`src/rtl/trace_state_loader.sv`:
```
// Deserializes a ten-word x86 architectural-state frame into parallel register words.
// The shadow fills with the next frame while the committed bundle is held stable downstream.
module trace_state_loader #(
    parameter int NUM_REGS = 10,
    parameter int CNT_W    = 16
) (
    input  logic             clk,
    input  logic             rst,
    input  logic             i_word_valid,
    input  logic [31:0]      i_word,
    input  logic             i_last,
    output logic             o_word_ready,
    output logic [31:0]      o_eax,
    output logic [31:0]      o_ebx,
    output logic [31:0]      o_ecx,
    output logic [31:0]      o_edx,
    output logic [31:0]      o_esi,
    output logic [31:0]      o_edi,
    output logic [31:0]      o_esp,
    output logic [31:0]      o_ebp,
    output logic [31:0]      o_eip,
    output logic [31:0]      o_eflags,
    output logic             o_state_valid,
    input  logic             i_state_ready,
    output logic             o_frame_err,
    output logic [CNT_W-1:0] o_frame_count
);

    typedef enum logic {
        FILL  = 1'b0,
        DRAIN = 1'b1
    } state_t;

    localparam logic [3:0] LAST_IDX = 4'(NUM_REGS - 1);

    state_t      state;
    state_t      state_next;
    logic [3:0]  idx;
    logic [3:0]  idx_next;
    logic [31:0] shadow [0:NUM_REGS-2];

    logic word_fire;
    logic bundle_fire;
    logic shadow_we;
    logic commit;
    logic err_next;

    assign word_fire   = i_word_valid & o_word_ready;
    assign bundle_fire = o_state_valid & i_state_ready;

    // The final word is written straight to o_eflags, so it may only be taken
    // once the held bundle is either empty or leaving this cycle.
    always_comb begin
        o_word_ready = 1'b0;
        if (!rst) begin
            case (state)
                DRAIN:   o_word_ready = 1'b1;
                FILL:    o_word_ready = (idx != LAST_IDX) | !o_state_valid | i_state_ready;
                default: o_word_ready = 1'b0;
            endcase
        end
    end

    always_comb begin
        state_next = state;
        idx_next   = idx;
        shadow_we  = 1'b0;
        commit     = 1'b0;
        err_next   = 1'b0;
        if (word_fire) begin
            case (state)
                FILL: begin
                    if (idx == LAST_IDX) begin
                        idx_next = '0;
                        if (i_last) begin
                            commit = 1'b1;
                        end else begin
                            err_next   = 1'b1;
                            state_next = DRAIN;
                        end
                    end else if (i_last) begin
                        err_next = 1'b1;
                        idx_next = '0;
                    end else begin
                        shadow_we = 1'b1;
                        idx_next  = idx + 4'd1;
                    end
                end
                DRAIN: begin
                    if (i_last) begin
                        state_next = FILL;
                        idx_next   = '0;
                    end
                end
                default: begin
                    state_next = FILL;
                    idx_next   = '0;
                end
            endcase
        end
    end

    always_ff @(posedge clk) begin
        if (rst) begin
            state <= FILL;
            idx   <= '0;
        end else begin
            state <= state_next;
            idx   <= idx_next;
        end
    end

    // Stale shadow contents are harmless: idx restarts at 0 after reset or error.
    always_ff @(posedge clk) begin
        if (shadow_we) begin
            shadow[idx] <= i_word;
        end
    end

    always_ff @(posedge clk) begin
        if (rst) begin
            o_eax         <= '0;
            o_ebx         <= '0;
            o_ecx         <= '0;
            o_edx         <= '0;
            o_esi         <= '0;
            o_edi         <= '0;
            o_esp         <= '0;
            o_ebp         <= '0;
            o_eip         <= '0;
            o_eflags      <= '0;
            o_state_valid <= 1'b0;
            o_frame_err   <= 1'b0;
            o_frame_count <= '0;
        end else begin
            o_frame_err <= err_next;
            if (bundle_fire) begin
                o_frame_count <= o_frame_count + CNT_W'(1);
            end
            if (commit) begin
                o_eax         <= shadow[0];
                o_ebx         <= shadow[1];
                o_ecx         <= shadow[2];
                o_edx         <= shadow[3];
                o_esi         <= shadow[4];
                o_edi         <= shadow[5];
                o_esp         <= shadow[6];
                o_ebp         <= shadow[7];
                o_eip         <= shadow[8];
                o_eflags      <= i_word;
                o_state_valid <= 1'b1;
            end else if (bundle_fire) begin
                o_state_valid <= 1'b0;
            end
        end
    end

endmodule
```
`config.mk`:
```
export PLATFORM = ihp-sg13g2
export DESIGN_NAME = trace_state_loader
export DESIGN_NICKNAME = d
export VERILOG_FILES = /design/src/rtl/trace_state_loader.sv
export SDC_FILE = /design/constraint.sdc
export NUM_CORES = 1
export LEC_CHECK = 0
export ABC_AREA = 1
export BUFFER_PORTS_ARGS = -buffer_cell sg13g2_buf_2
export CAP_MARGIN = 20
export CELL_PAD_IN_SITES_DETAIL_PLACEMENT = 1
export CELL_PAD_IN_SITES_GLOBAL_PLACEMENT = 2
export CORE_AREA = 25 25 384 387
export CTS_BUF_LIST = sg13g2_buf_4
export DETAILED_ROUTE_END_ITERATION = 8
export DIE_AREA = 0 0 409 412
export GPL_ROUTABILITY_DRIVEN = 0
export GPL_TIMING_DRIVEN = 0
export PLACE_DENSITY_LB_ADDON = 0.12
export SYNTH_ARGS = -nofsm -noshare
export SYNTH_HDL_FRONTEND = slang
export SYNTH_SLANG_ARGS = --single-unit
```
`constraint.sdc`:
```
create_clock -name clk -period 1.4 [get_ports clk]
set_clock_uncertainty 0.05 [all_clocks]
set_input_delay 0 -clock clk [delete_from_list [all_inputs] [get_ports clk]]
set_output_delay 0 -clock clk [all_outputs]
set_load 0.05 [all_outputs]
```
* Yosys cells after proc, flatten, opt, wreduce, memory -nomap -nowiden
Memory sizes are Yosys's and may differ from the RTL's. A register that Yosys moved wholly into a read port is not among the register bits.
Index checks and enable logic that the tools add are counted.
** Cells by class
- Add/subtract/negate cells :: 2
- $mul :: 0
- Divide/modulo/power cells :: 0
- Order comparisons :: 0
- Equality and inequality tests :: 3
- Shifts and indexed selects :: 0
- Mux-type cells :: 21
- Bitwise gates (word level) :: 6
- Reduce and logical (&&, ||, !) cells :: 4
** Operators by type and width (number)
- adder 16 x 1 -> 16 bit (second input constant) :: 1
- two-way mux 1 bit :: 15
- two-way mux 4 bit :: 3
- one-hot mux 4 bit (2 select lines) :: 1
- adder 4 x 1 -> 4 bit (second input constant) :: 1
- == test 4 bit (second input constant) :: 1
- != test 4 bit (second input constant) :: 1
- one-hot mux 1 bit (2 select lines) :: 2
- OR reduction 3 bit :: 1
- bitwise AND 1 bit :: 2
- != test 2 bit (second input constant) :: 1
- NOT 1 bit :: 2
- OR 1 bit :: 2
- AND reduction 2 bit :: 1
- nonzero test 2 bit :: 1
- logical NOT 1 bit :: 1
** Storage, ports and cells
- Register bits :: 55
- Bits in latches :: 0
- Bits in writable memories :: 288
- Memory bits (read-only) :: 0
- Bits of input ports :: 37
- Output and inout port bits :: 339
- Word-level logic and storage cells :: 43
- Memories :: 1
** Memories
- shadow :: depth 9, bits a word 32, rd ports 9, clocked after memory_dff 9, wr ports 1, line 40 : logic [31:0] shadow [0:NUM_REGS-2];

* Logic depth before layout (Yosys ltp)
Gate-level depths: netlist of the first run.
- Depth in word-level cells :: 9
- Gate-level depth with buffers :: 15
- Mapped depth without buffers :: 12

* Worst setup path before layout of the first run
No wires, ideal clock.
- Path type :: register to register
- Start point :: register o_state_valid
- End point :: register o_ebp[20] (read register of shadow)
- Setup time :: 0.123 ns
- Arrival time :: 1.560 ns
- Data required time :: 1.227 ns
- Path slack :: -0.334 ns
- Stages on the path, launching flop included :: 11
- Buffers on the path :: 3
- Period minus slack after synthesis :: 1.734 ns
- Cell sequence :: dfrbpq_1 nor2b_1 a21oi_1 nand2_2 nor2_1 nand2_1 buf_4 buf_2 buf_2 o21ai_1 a21oi_1
** On the way
- Cells in the longest elaborated chain, start to end :: 7
** RTL lines
- start: declaration :: line 23 : output logic o_state_valid,
- start signal: assignment :: line 132 : o_state_valid <= 1'b0;
- start signal: assignment :: line 151 : o_state_valid <= 1'b1;
- start signal: assignment :: line 153 : o_state_valid <= 1'b0;
- logical NOT 1 bit :: line 58 : FILL: o_word_ready = (idx != LAST_IDX) | !o_state_valid | i_state_ready;
- OR 1 bit (2 in series) :: line 58
- one-hot mux 1 bit (2 select lines) :: line 56 : case (state)
- two-way mux 1 bit :: line 55 : if (!rst) begin
- named net o_word_ready :: line 12 : output logic o_word_ready,
- bitwise AND 1 bit :: line 48 : assign word_fire = i_word_valid & o_word_ready;
- two-way mux 1 bit :: line 70 : if (word_fire) begin
- end: declaration :: line 20 : output logic [31:0] o_ebp,
The timed path passes the listed nets, and every way through them passes these cells.
A chain may end at the register's enable or synchronous reset.

* Final worst setup path of the first run
- Start point :: register idx[0]
- End point :: register o_ebx[29] (read register of shadow)
** On the way
- Cells in the longest elaborated chain, start to end :: 7
- Elaborated cells between the ends (all ways) :: 10
- Classes of those cells :: eq/ne: 2; mux: 5; bitwise: 3
** RTL lines
- start: declaration :: line 38 : logic [3:0] idx;
- start signal: assignment :: line 109 : idx <= idx_next;
- != test 4 bit :: line 58
- OR 1 bit (2 in series) :: line 58
- one-hot mux 1 bit (2 select lines) :: line 56
- two-way mux 1 bit :: line 55
- bitwise AND 1 bit :: line 48
- two-way mux 1 bit * :: line 70
- end: declaration :: line 14 : output logic [31:0] o_ebx,
Every way passes the cells marked *; elsewhere a longest branch is shown, timed or not.

==> results of run 1 <==
per-stage QoR:
stage | setup TNS [ps] | utilization | std cells | instance area, sq um | hold slack (ps)
global placement | -180670 | 0.426 | 3503 | 54900 | 168
CTS | -132260 | 0.484 | 4046 | 62300 | -61.5
global route | -215140 | 0.524 | 4146 | 67500 | 8.29
floorplan | -35670 | - | 3129 | 51500 | 59.4
detailed placement | -440190 | 0.438 | 3704 | 56300 | 99.0
finish | -144170 | 0.524 | 4146 | 67500 | 50.3
synth_stat cells:
master and number:
tiehi 1, nand2_2 3, nand4_1 3, a21oi_1 327
a221oi_1 1, and2_1 1, a22oi_1 1, nor2_1 27
buf_4 37, nor2_2 3, dfrbpq_1 631, nor2b_1 2
inv_1 374, buf_1 59, buf_2 79, and2_2 2
nand2b_2 1, nand2_1 311, nor2b_2 2, nand3_1 3
nor3_1 17, nor3_2 2, o21ai_1 612
power breakdown:
part | total [uW] | switching [uW] | internal [uW]
sequential | 25400 | 261 | 25200
combinational | 1560 | 1030 | 524
clock | 9710 | 4910 | 4800
kinds of logic (layout without fill, tap and decap cells):
| group | count (synthesis) | count (layout) | synth area share |
|---|---|---|---|
| other | 1 | 631 | 0.000158 |
| AO/OA/AOI/OAI | 941 | 941 | 0.186 |
| AND/OR/NAND/NOR | 377 | 377 | 0.0620 |
| flip-flops | 631 | 631 | 0.671 |
| buffers and inverters | 549 | 1566 | 0.0808 |
worst paths after layout:
check	start	to	cells past startpoint	slack, ps
max	idx[0]$_SDFFE_PP0P_	o_ebx[29]$_SDFFE_PP0P_	16	-360
min	i_word[11]	shadow[8][11]$_DFFE_PP_	4	50
max reg2reg	idx[0]$_SDFFE_PP0P_	o_ebx[29]$_SDFFE_PP0P_	16	-360
min reg2reg	o_ebx[15]$_SDFFE_PP0P_	o_ebx[15]$_SDFFE_PP0P_	2	240
sequential cells by signal, summed over array words and instances (netlist names):
register and flops:
idx 4, o_eax 32, o_ebp 32, o_ebx 32
o_ecx 32, o_edi 32, o_edx 32, o_eflags 32
o_eip 32, o_esi 32, o_esp 32, o_frame_count 16
o_frame_err 1, o_state_valid 1, shadow 288, state 1
area by class of cell:
class	count	area, sq um	share of cell area
sequential	631	30900	0.458
tie	631	4580	0.0679
timing repair buffer	782	10800	0.160
clock buffer	177	2570	0.0381
multi-input combinational	1318	11800	0.176
inverter	374	2050	0.0303
clock inverter	63	370	0.00549
buffer	170	4330	0.0642
per-layer routing:
metal	up-vias	share of wire
Metal4	0	0.018
Metal3	294	0.43
Metal5	-	0
Metal2	10300	0.55
Metal1	11300	-
repair_timing:
item / CTS / global route
endpoints found under the setup margin: 620 / 622
gates resized for setup: 303 / 401
pin swaps: 29 / 48
hold buffers: 76 / 8
setup buffers: 28 / 96
hold endpoints to repair: 187 / 8
worst reg2reg max path: cells and delay by family, from the launching register on:
family / cells / stage delay [ps]
buffers and inverters: 7 / 580
AND/OR/NAND/NOR: 6 / 540
AO/OA/AOI/OAI: 3 / 260
flip-flops: 1 / 210
==> results_dict.tcl, run 1 <==
set metrics [dict create \
    gr-total-overflow 0 \
    nFillCells 8380 \
    outcome "finished, violations left" \
    hpwl_um 112000 \
    die_y_um 412 \
    cts_root_buf "buf_4" \
    htreeDepth 5 \
    globalRoutemetal3Util 0.171 \
    power_uw 36700 \
    maxSlewViolCount 0 \
    yosysSeqAreaShare 0.671 \
    vias_per_cell 5.29 \
    path_buf_inv 7 \
    busiest_layer "Metal2" \
    wl_metal4_um 2590 \
    synth_top_area_cell "dfrbpq_1" \
    ys_warn_count 1 \
    slew_headroom 0.778 \
    grt_pass1_vias 23100 \
    drtPass1Iterations 5 \
    areaGrowthSynthToFinish_pct 46.6 \
    layout_common_cells "tiehi (631), dfrbpq_1 (624), o21ai_1 (612), inv_1 (420), buf_2 (407)" \
    finalWirelength_um 146000 \
    synth_seq_cells 631 \
    period_needed_ps 1760 \
    drcViolationCount 0 \
    worstSetupEndpointType "flop" \
    worstHoldPathType "in2reg" \
    crit_chain "inv_4 -> nor2_2 -> nand2_2 -> nor2_2 -> a21oi_2 -> nand2_2 -> nor2_2 -> nand2_2 -> buf_16 -> buf_16 -> buf_16 -> buf_2 -> buf_8 -> buf_16 -> o21ai_1 -> a21oi_1" \
    power_density_nw_per_um2 544 \
    syn-instance-count 2499 \
    clk_latency_ps 610 \
    taps 0 \
    max_freq_mhz 570 \
    vias 21900 \
    syn_area_sq_um 46000 \
    grt_pass1_wl_um 198000 \
    grt.metal2_usage 0.266 \
    ios 376 \
    worstPathArrival_ps 2180 \
    cpPeakStageDelay_ps 210 \
    yosysUniqueCellTypes 23 \
    yosysTopAreaCellShare 0.671 \
    period_share 1.25 \
    avgSynthCellArea_sq_um 18.4 \
    clock-sinks 631 \
    diodes 0 \
    drt_iter0_drc 1159 \
    use_metal4 0.00203 \
    cpMostUsedCell "buf_16" \
    antenna_found_initial 3 \
    initial_core_util 0.358 \
    wl_per_cell_um 35.2 \
    cts_tree "done" \
    required_ps 1820 \
    setup_ws_ps -356 \
    wl_metal2_um 80500 \
    slowest_stage "dfrbpq_2" \
    die_area_sq_um 169000 \
    worstSetupPathType "reg2reg" \
    maxCapViolations 0 \
    cpLargestDelayFamily "buffers and inverters" \
    max-vdd-ir-drop_mv 10.8 \
    setup_viol 623 \
    portBuffers 374 \
    dr_wl_metal3_um 62800 \
    final_antenna_net_count 0 \
    startpoint_type "flop" \
    clkTransAtPathRegs_ps 50 \
    rows 95 \
    leakage_uw 3.93 \
    worstMarginPinSlew_ps 557 \
    grt_max_degree 17 \
    core_area_sq_um 129000 \
    numCtsBuffers 167 \
    final_common_cell "tiehi" \
    dp_slack_ps -1080 \
    violations "max-fanout violations, negative setup slack" \
    die_w_um 409 \
    clockBufferDepth 4 \
    cp_max_fo 8 \
    finalHoldViolCount 0 \
    synth.top_cells.by_area "dfrbpq_1 (67%), o21ai_1 (12%), a21oi_1 (6.4%)" \
    drv_fanout 1 \
    drive_gt1_frac 0.240 \
    grt_setup_unrepaired "true" \
    fin_nets 4112 \
    grt_use_total 0.108 \
]
Power figures use the tool's default switching activity.
==> inputs of run 2 (changes only) <==
ABC_AREA = default   (was 1)
CORE_AREA = 25 25 388 391   (was 25 25 384 387)
DIE_AREA = 0 0 413 416   (was 0 0 409 412)
==> run 2 against run 1 <==
  * The flow still finishes with violations (max-fanout violations, negative setup slack)
  * Synthesized cell count decreased by 8.7%
  * Critical path type unchanged
  * Non-clock buffer count is 26 higher
  * Total power down 0.55%
  * Worst setup slack better by 270 ps
  * Routed wire length rose by 4.6%
  * Largest power group unchanged
  * Register-to-register slack improved by 270 ps
  * Global-route usage is 0.49 points higher
  * Final cell count fell by 7.2%
  * Highest routed layer is now Metal5
==> results_dict.tcl, run 2 <==
set metrics [dict create \
    max_freq_mhz 673 \
    synth.most_common_cell "dfrbpq_1" \
    maxCapViolations 0 \
    setup_ws_ps -86.3 \
    finalHoldViolCount 0 \
    startpoint_type "flop" \
    final_antenna_net_count 0 \
    holdWs_ps 55.4 \
    period_needed_ps 1490 \
    synth.top_cells.by_area "dfrbpq_1 (62%), mux2_1 (11%), a21oi_1 (6.0%)" \
    placed_cell_area_sq_um 59000 \
    clock-sinks 631 \
    grt_use_total 0.113 \
    outcome "finished, violations left" \
    nFillCells 8287 \
    design_area_sq_um 67700 \
    wl_per_cell_um 39.7 \
    leakage_uw 4.16 \
    synth_top_area_cell "dfrbpq_1" \
    yosysTopAreaCellShare 0.623 \
    ys_top_cells_by_count "dfrbpq_1 (631), a21oi_1 (326), nand3_1 (326), o21ai_1 (324), mux2_1 (291)" \
    vias_per_cell 5.69 \
    cpMostUsedCell "buf_16" \
    largest_reg_flops 288 \
    drtPass1Iterations 5 \
    period_share 1.06 \
    grt_max_degree 17 \
    core_area_sq_um 132000 \
    finalWirelength_um 153000 \
    violations "max-fanout violations, negative setup slack" \
    power_density_nw_per_um2 540 \
    clkTransAtPathRegs_ps 50 \
    worstHoldPathType "in2reg" \
    slowest_stage "dfrbpq_2" \
    gr-total-overflow 0 \
    grt_pass1_vias 23400 \
    cpLargestDelayFamily "buffers and inverters" \
    required_ps 1810 \
    die_y_um 416 \
    slew_headroom 0.698 \
    worstMarginPinSlew_ps 758 \
    cts_root_buf "buf_4" \
    hpwl_um 114000 \
    areaGrowthSynthToFinish_pct 36.4 \
    clockBufferDepth 4 \
    worstPathArrival_ps 1890 \
    antenna_found_initial 9 \
    avgSynthCellArea_sq_um 21.7 \
    cts_tree "done" \
    clk_latency_ps 600 \
    portBuffers 339 \
    grt_setup_unrepaired "true" \
    worstSetupPathType "reg2reg" \
    numCtsBuffers 168 \
    synthFlopType "dfrbpq_1" \
    maxSlewViolCount 0 \
    rows 96 \
    syn-instance-count 2282 \
    die_area_sq_um 172000 \
    drcViolationCount 0 \
    taps 0 \
    path_buf_inv 8 \
    top_register "shadow" \
    layout_common_cells "tiehi (631), dfrbpq_1 (627), buf_2 (422), nand3_1 (326), o21ai_1 (324)" \
    drv_fanout 1 \
    drt_iter0_drc 1130 \
    vias 21900 \
    ys_warn_count 1 \
    syn_area_sq_um 49600 \
    cpPeakStageDelay_ps 200 \
    fin_nets 3819 \
    drive_gt1_frac 0.243 \
    yosysUniqueCellTypes 29 \
    die_w_um 413 \
    max-vdd-ir-drop_mv 9.35 \
    cp_max_fo 8 \
    final_common_cell "tiehi" \
    grt_pass1_wl_um 211000 \
    synth_seq_cells 631 \
    worstSetupEndpointType "flop" \
    htreeDepth 5 \
    ios 376 \
    yosysSeqAreaShare 0.623 \
    crit_chain "nor2b_1 -> buf_2 -> buf_1 -> and3_1 -> buf_8 -> buf_16 -> buf_16 -> buf_16 -> buf_16 -> buf_1 -> nand3_1 -> a21oi_1" \
    initial_core_util 0.377 \
    setup_viol 137 \
]
-- run 2: cell families after synthesis --
family | count (synthesis) | synth area share
AOI/OAI and AO/OA | 652 | 0.119
xor gates and xnor gates | 14 | 0.00410
buffers and inverters | 285 | 0.0724
DFF | 631 | 0.623
muxes | 291 | 0.106
other | 1 | 0.000146
and+or+nand+nor | 408 | 0.0746
-- run 2: repair_timing --
item,4_1_cts,5_1_grt
hold endpoints to repair,182,25
gates resized for setup,346,222
setup endpoints to repair,537,537
setup buffers,32,43
hold buffers,57,15
pin swaps,256,240
-- run 2: final timing paths --
check | from | endpoint | slack (ps) | cells past startpoint
setup / recovery | idx[0]$_SDFFE_PP0P_ | o_eax[0]$_SDFFE_PP0P_ | -90 | 12
hold / removal | rst | o_eflags[27]$_SDFFE_PP0P_ | 60 | 8
setup reg to reg | idx[0]$_SDFFE_PP0P_ | o_eax[0]$_SDFFE_PP0P_ | -90 | 12
hold reg to reg | shadow[7][24]$_DFFE_PP_ | o_ebp[24]$_SDFFE_PP0P_ | 250 | 2
-- run 2: final cells by class --
class | instances | area, sq um | share of cell area
Timing Repair Buffer | 716 | 9560 | 0.141
Antenna cell | 1 | 5.44 | 0.0000804
Tie cell | 631 | 4580 | 0.0677
Sequential cell | 631 | 30900 | 0.457
Multi-Input combinational cell | 1365 | 15200 | 0.225
Buffer | 262 | 4430 | 0.0655
Clock buffer | 177 | 2570 | 0.0380
Inverter | 7 | 38.1 | 0.000563
Clock inverter | 57 | 321 | 0.00475
-- run 2: routing by layer --
metal | vias up | GRT usage | wire [um]
Metal2 | 10500 | 0.273 | 81700
Metal4 | 4 | 0.00418 | 3010
Metal5 | - | 0 | 34
Metal3 | 311 | 0.183 | 67900
Metal1 | 11100 | - | -
-- run 2: tightest hold or removal path: stages --
cell and delay, ps:
buf_8 70, nor2b_1 50, nand2_1 50, buf_4 130
buf_8 110, buf_4 100, o21ai_1 60, a21oi_1 70
-- run 2: report_power, final --
group | internal, uW | total, uW | switching [uW]
clock network | 4770 | 9650 | 4880
registers | 25000 | 25300 | 212
logic | 619 | 1610 | 986
total | 30400 | 36500 | 6070
-- run 2: stage by stage --
stage | instances | setup slack (ps) | power (uW) | util | TNS, ps
finish | 3847 | -86.3 | 36500 | 0.515 | -3410
global route | 3846 | -255 | 37500 | 0.514 | -30080
CTS | 3805 | -189 | 36400 | 0.498 | -30620
detailed placement | 3484 | -559 | 26900 | 0.448 | -165210
global placement | 3251 | -20.2 | 26800 | 0.435 | -976
floorplan | 2912 | 78.4 | 26300 | - | 0
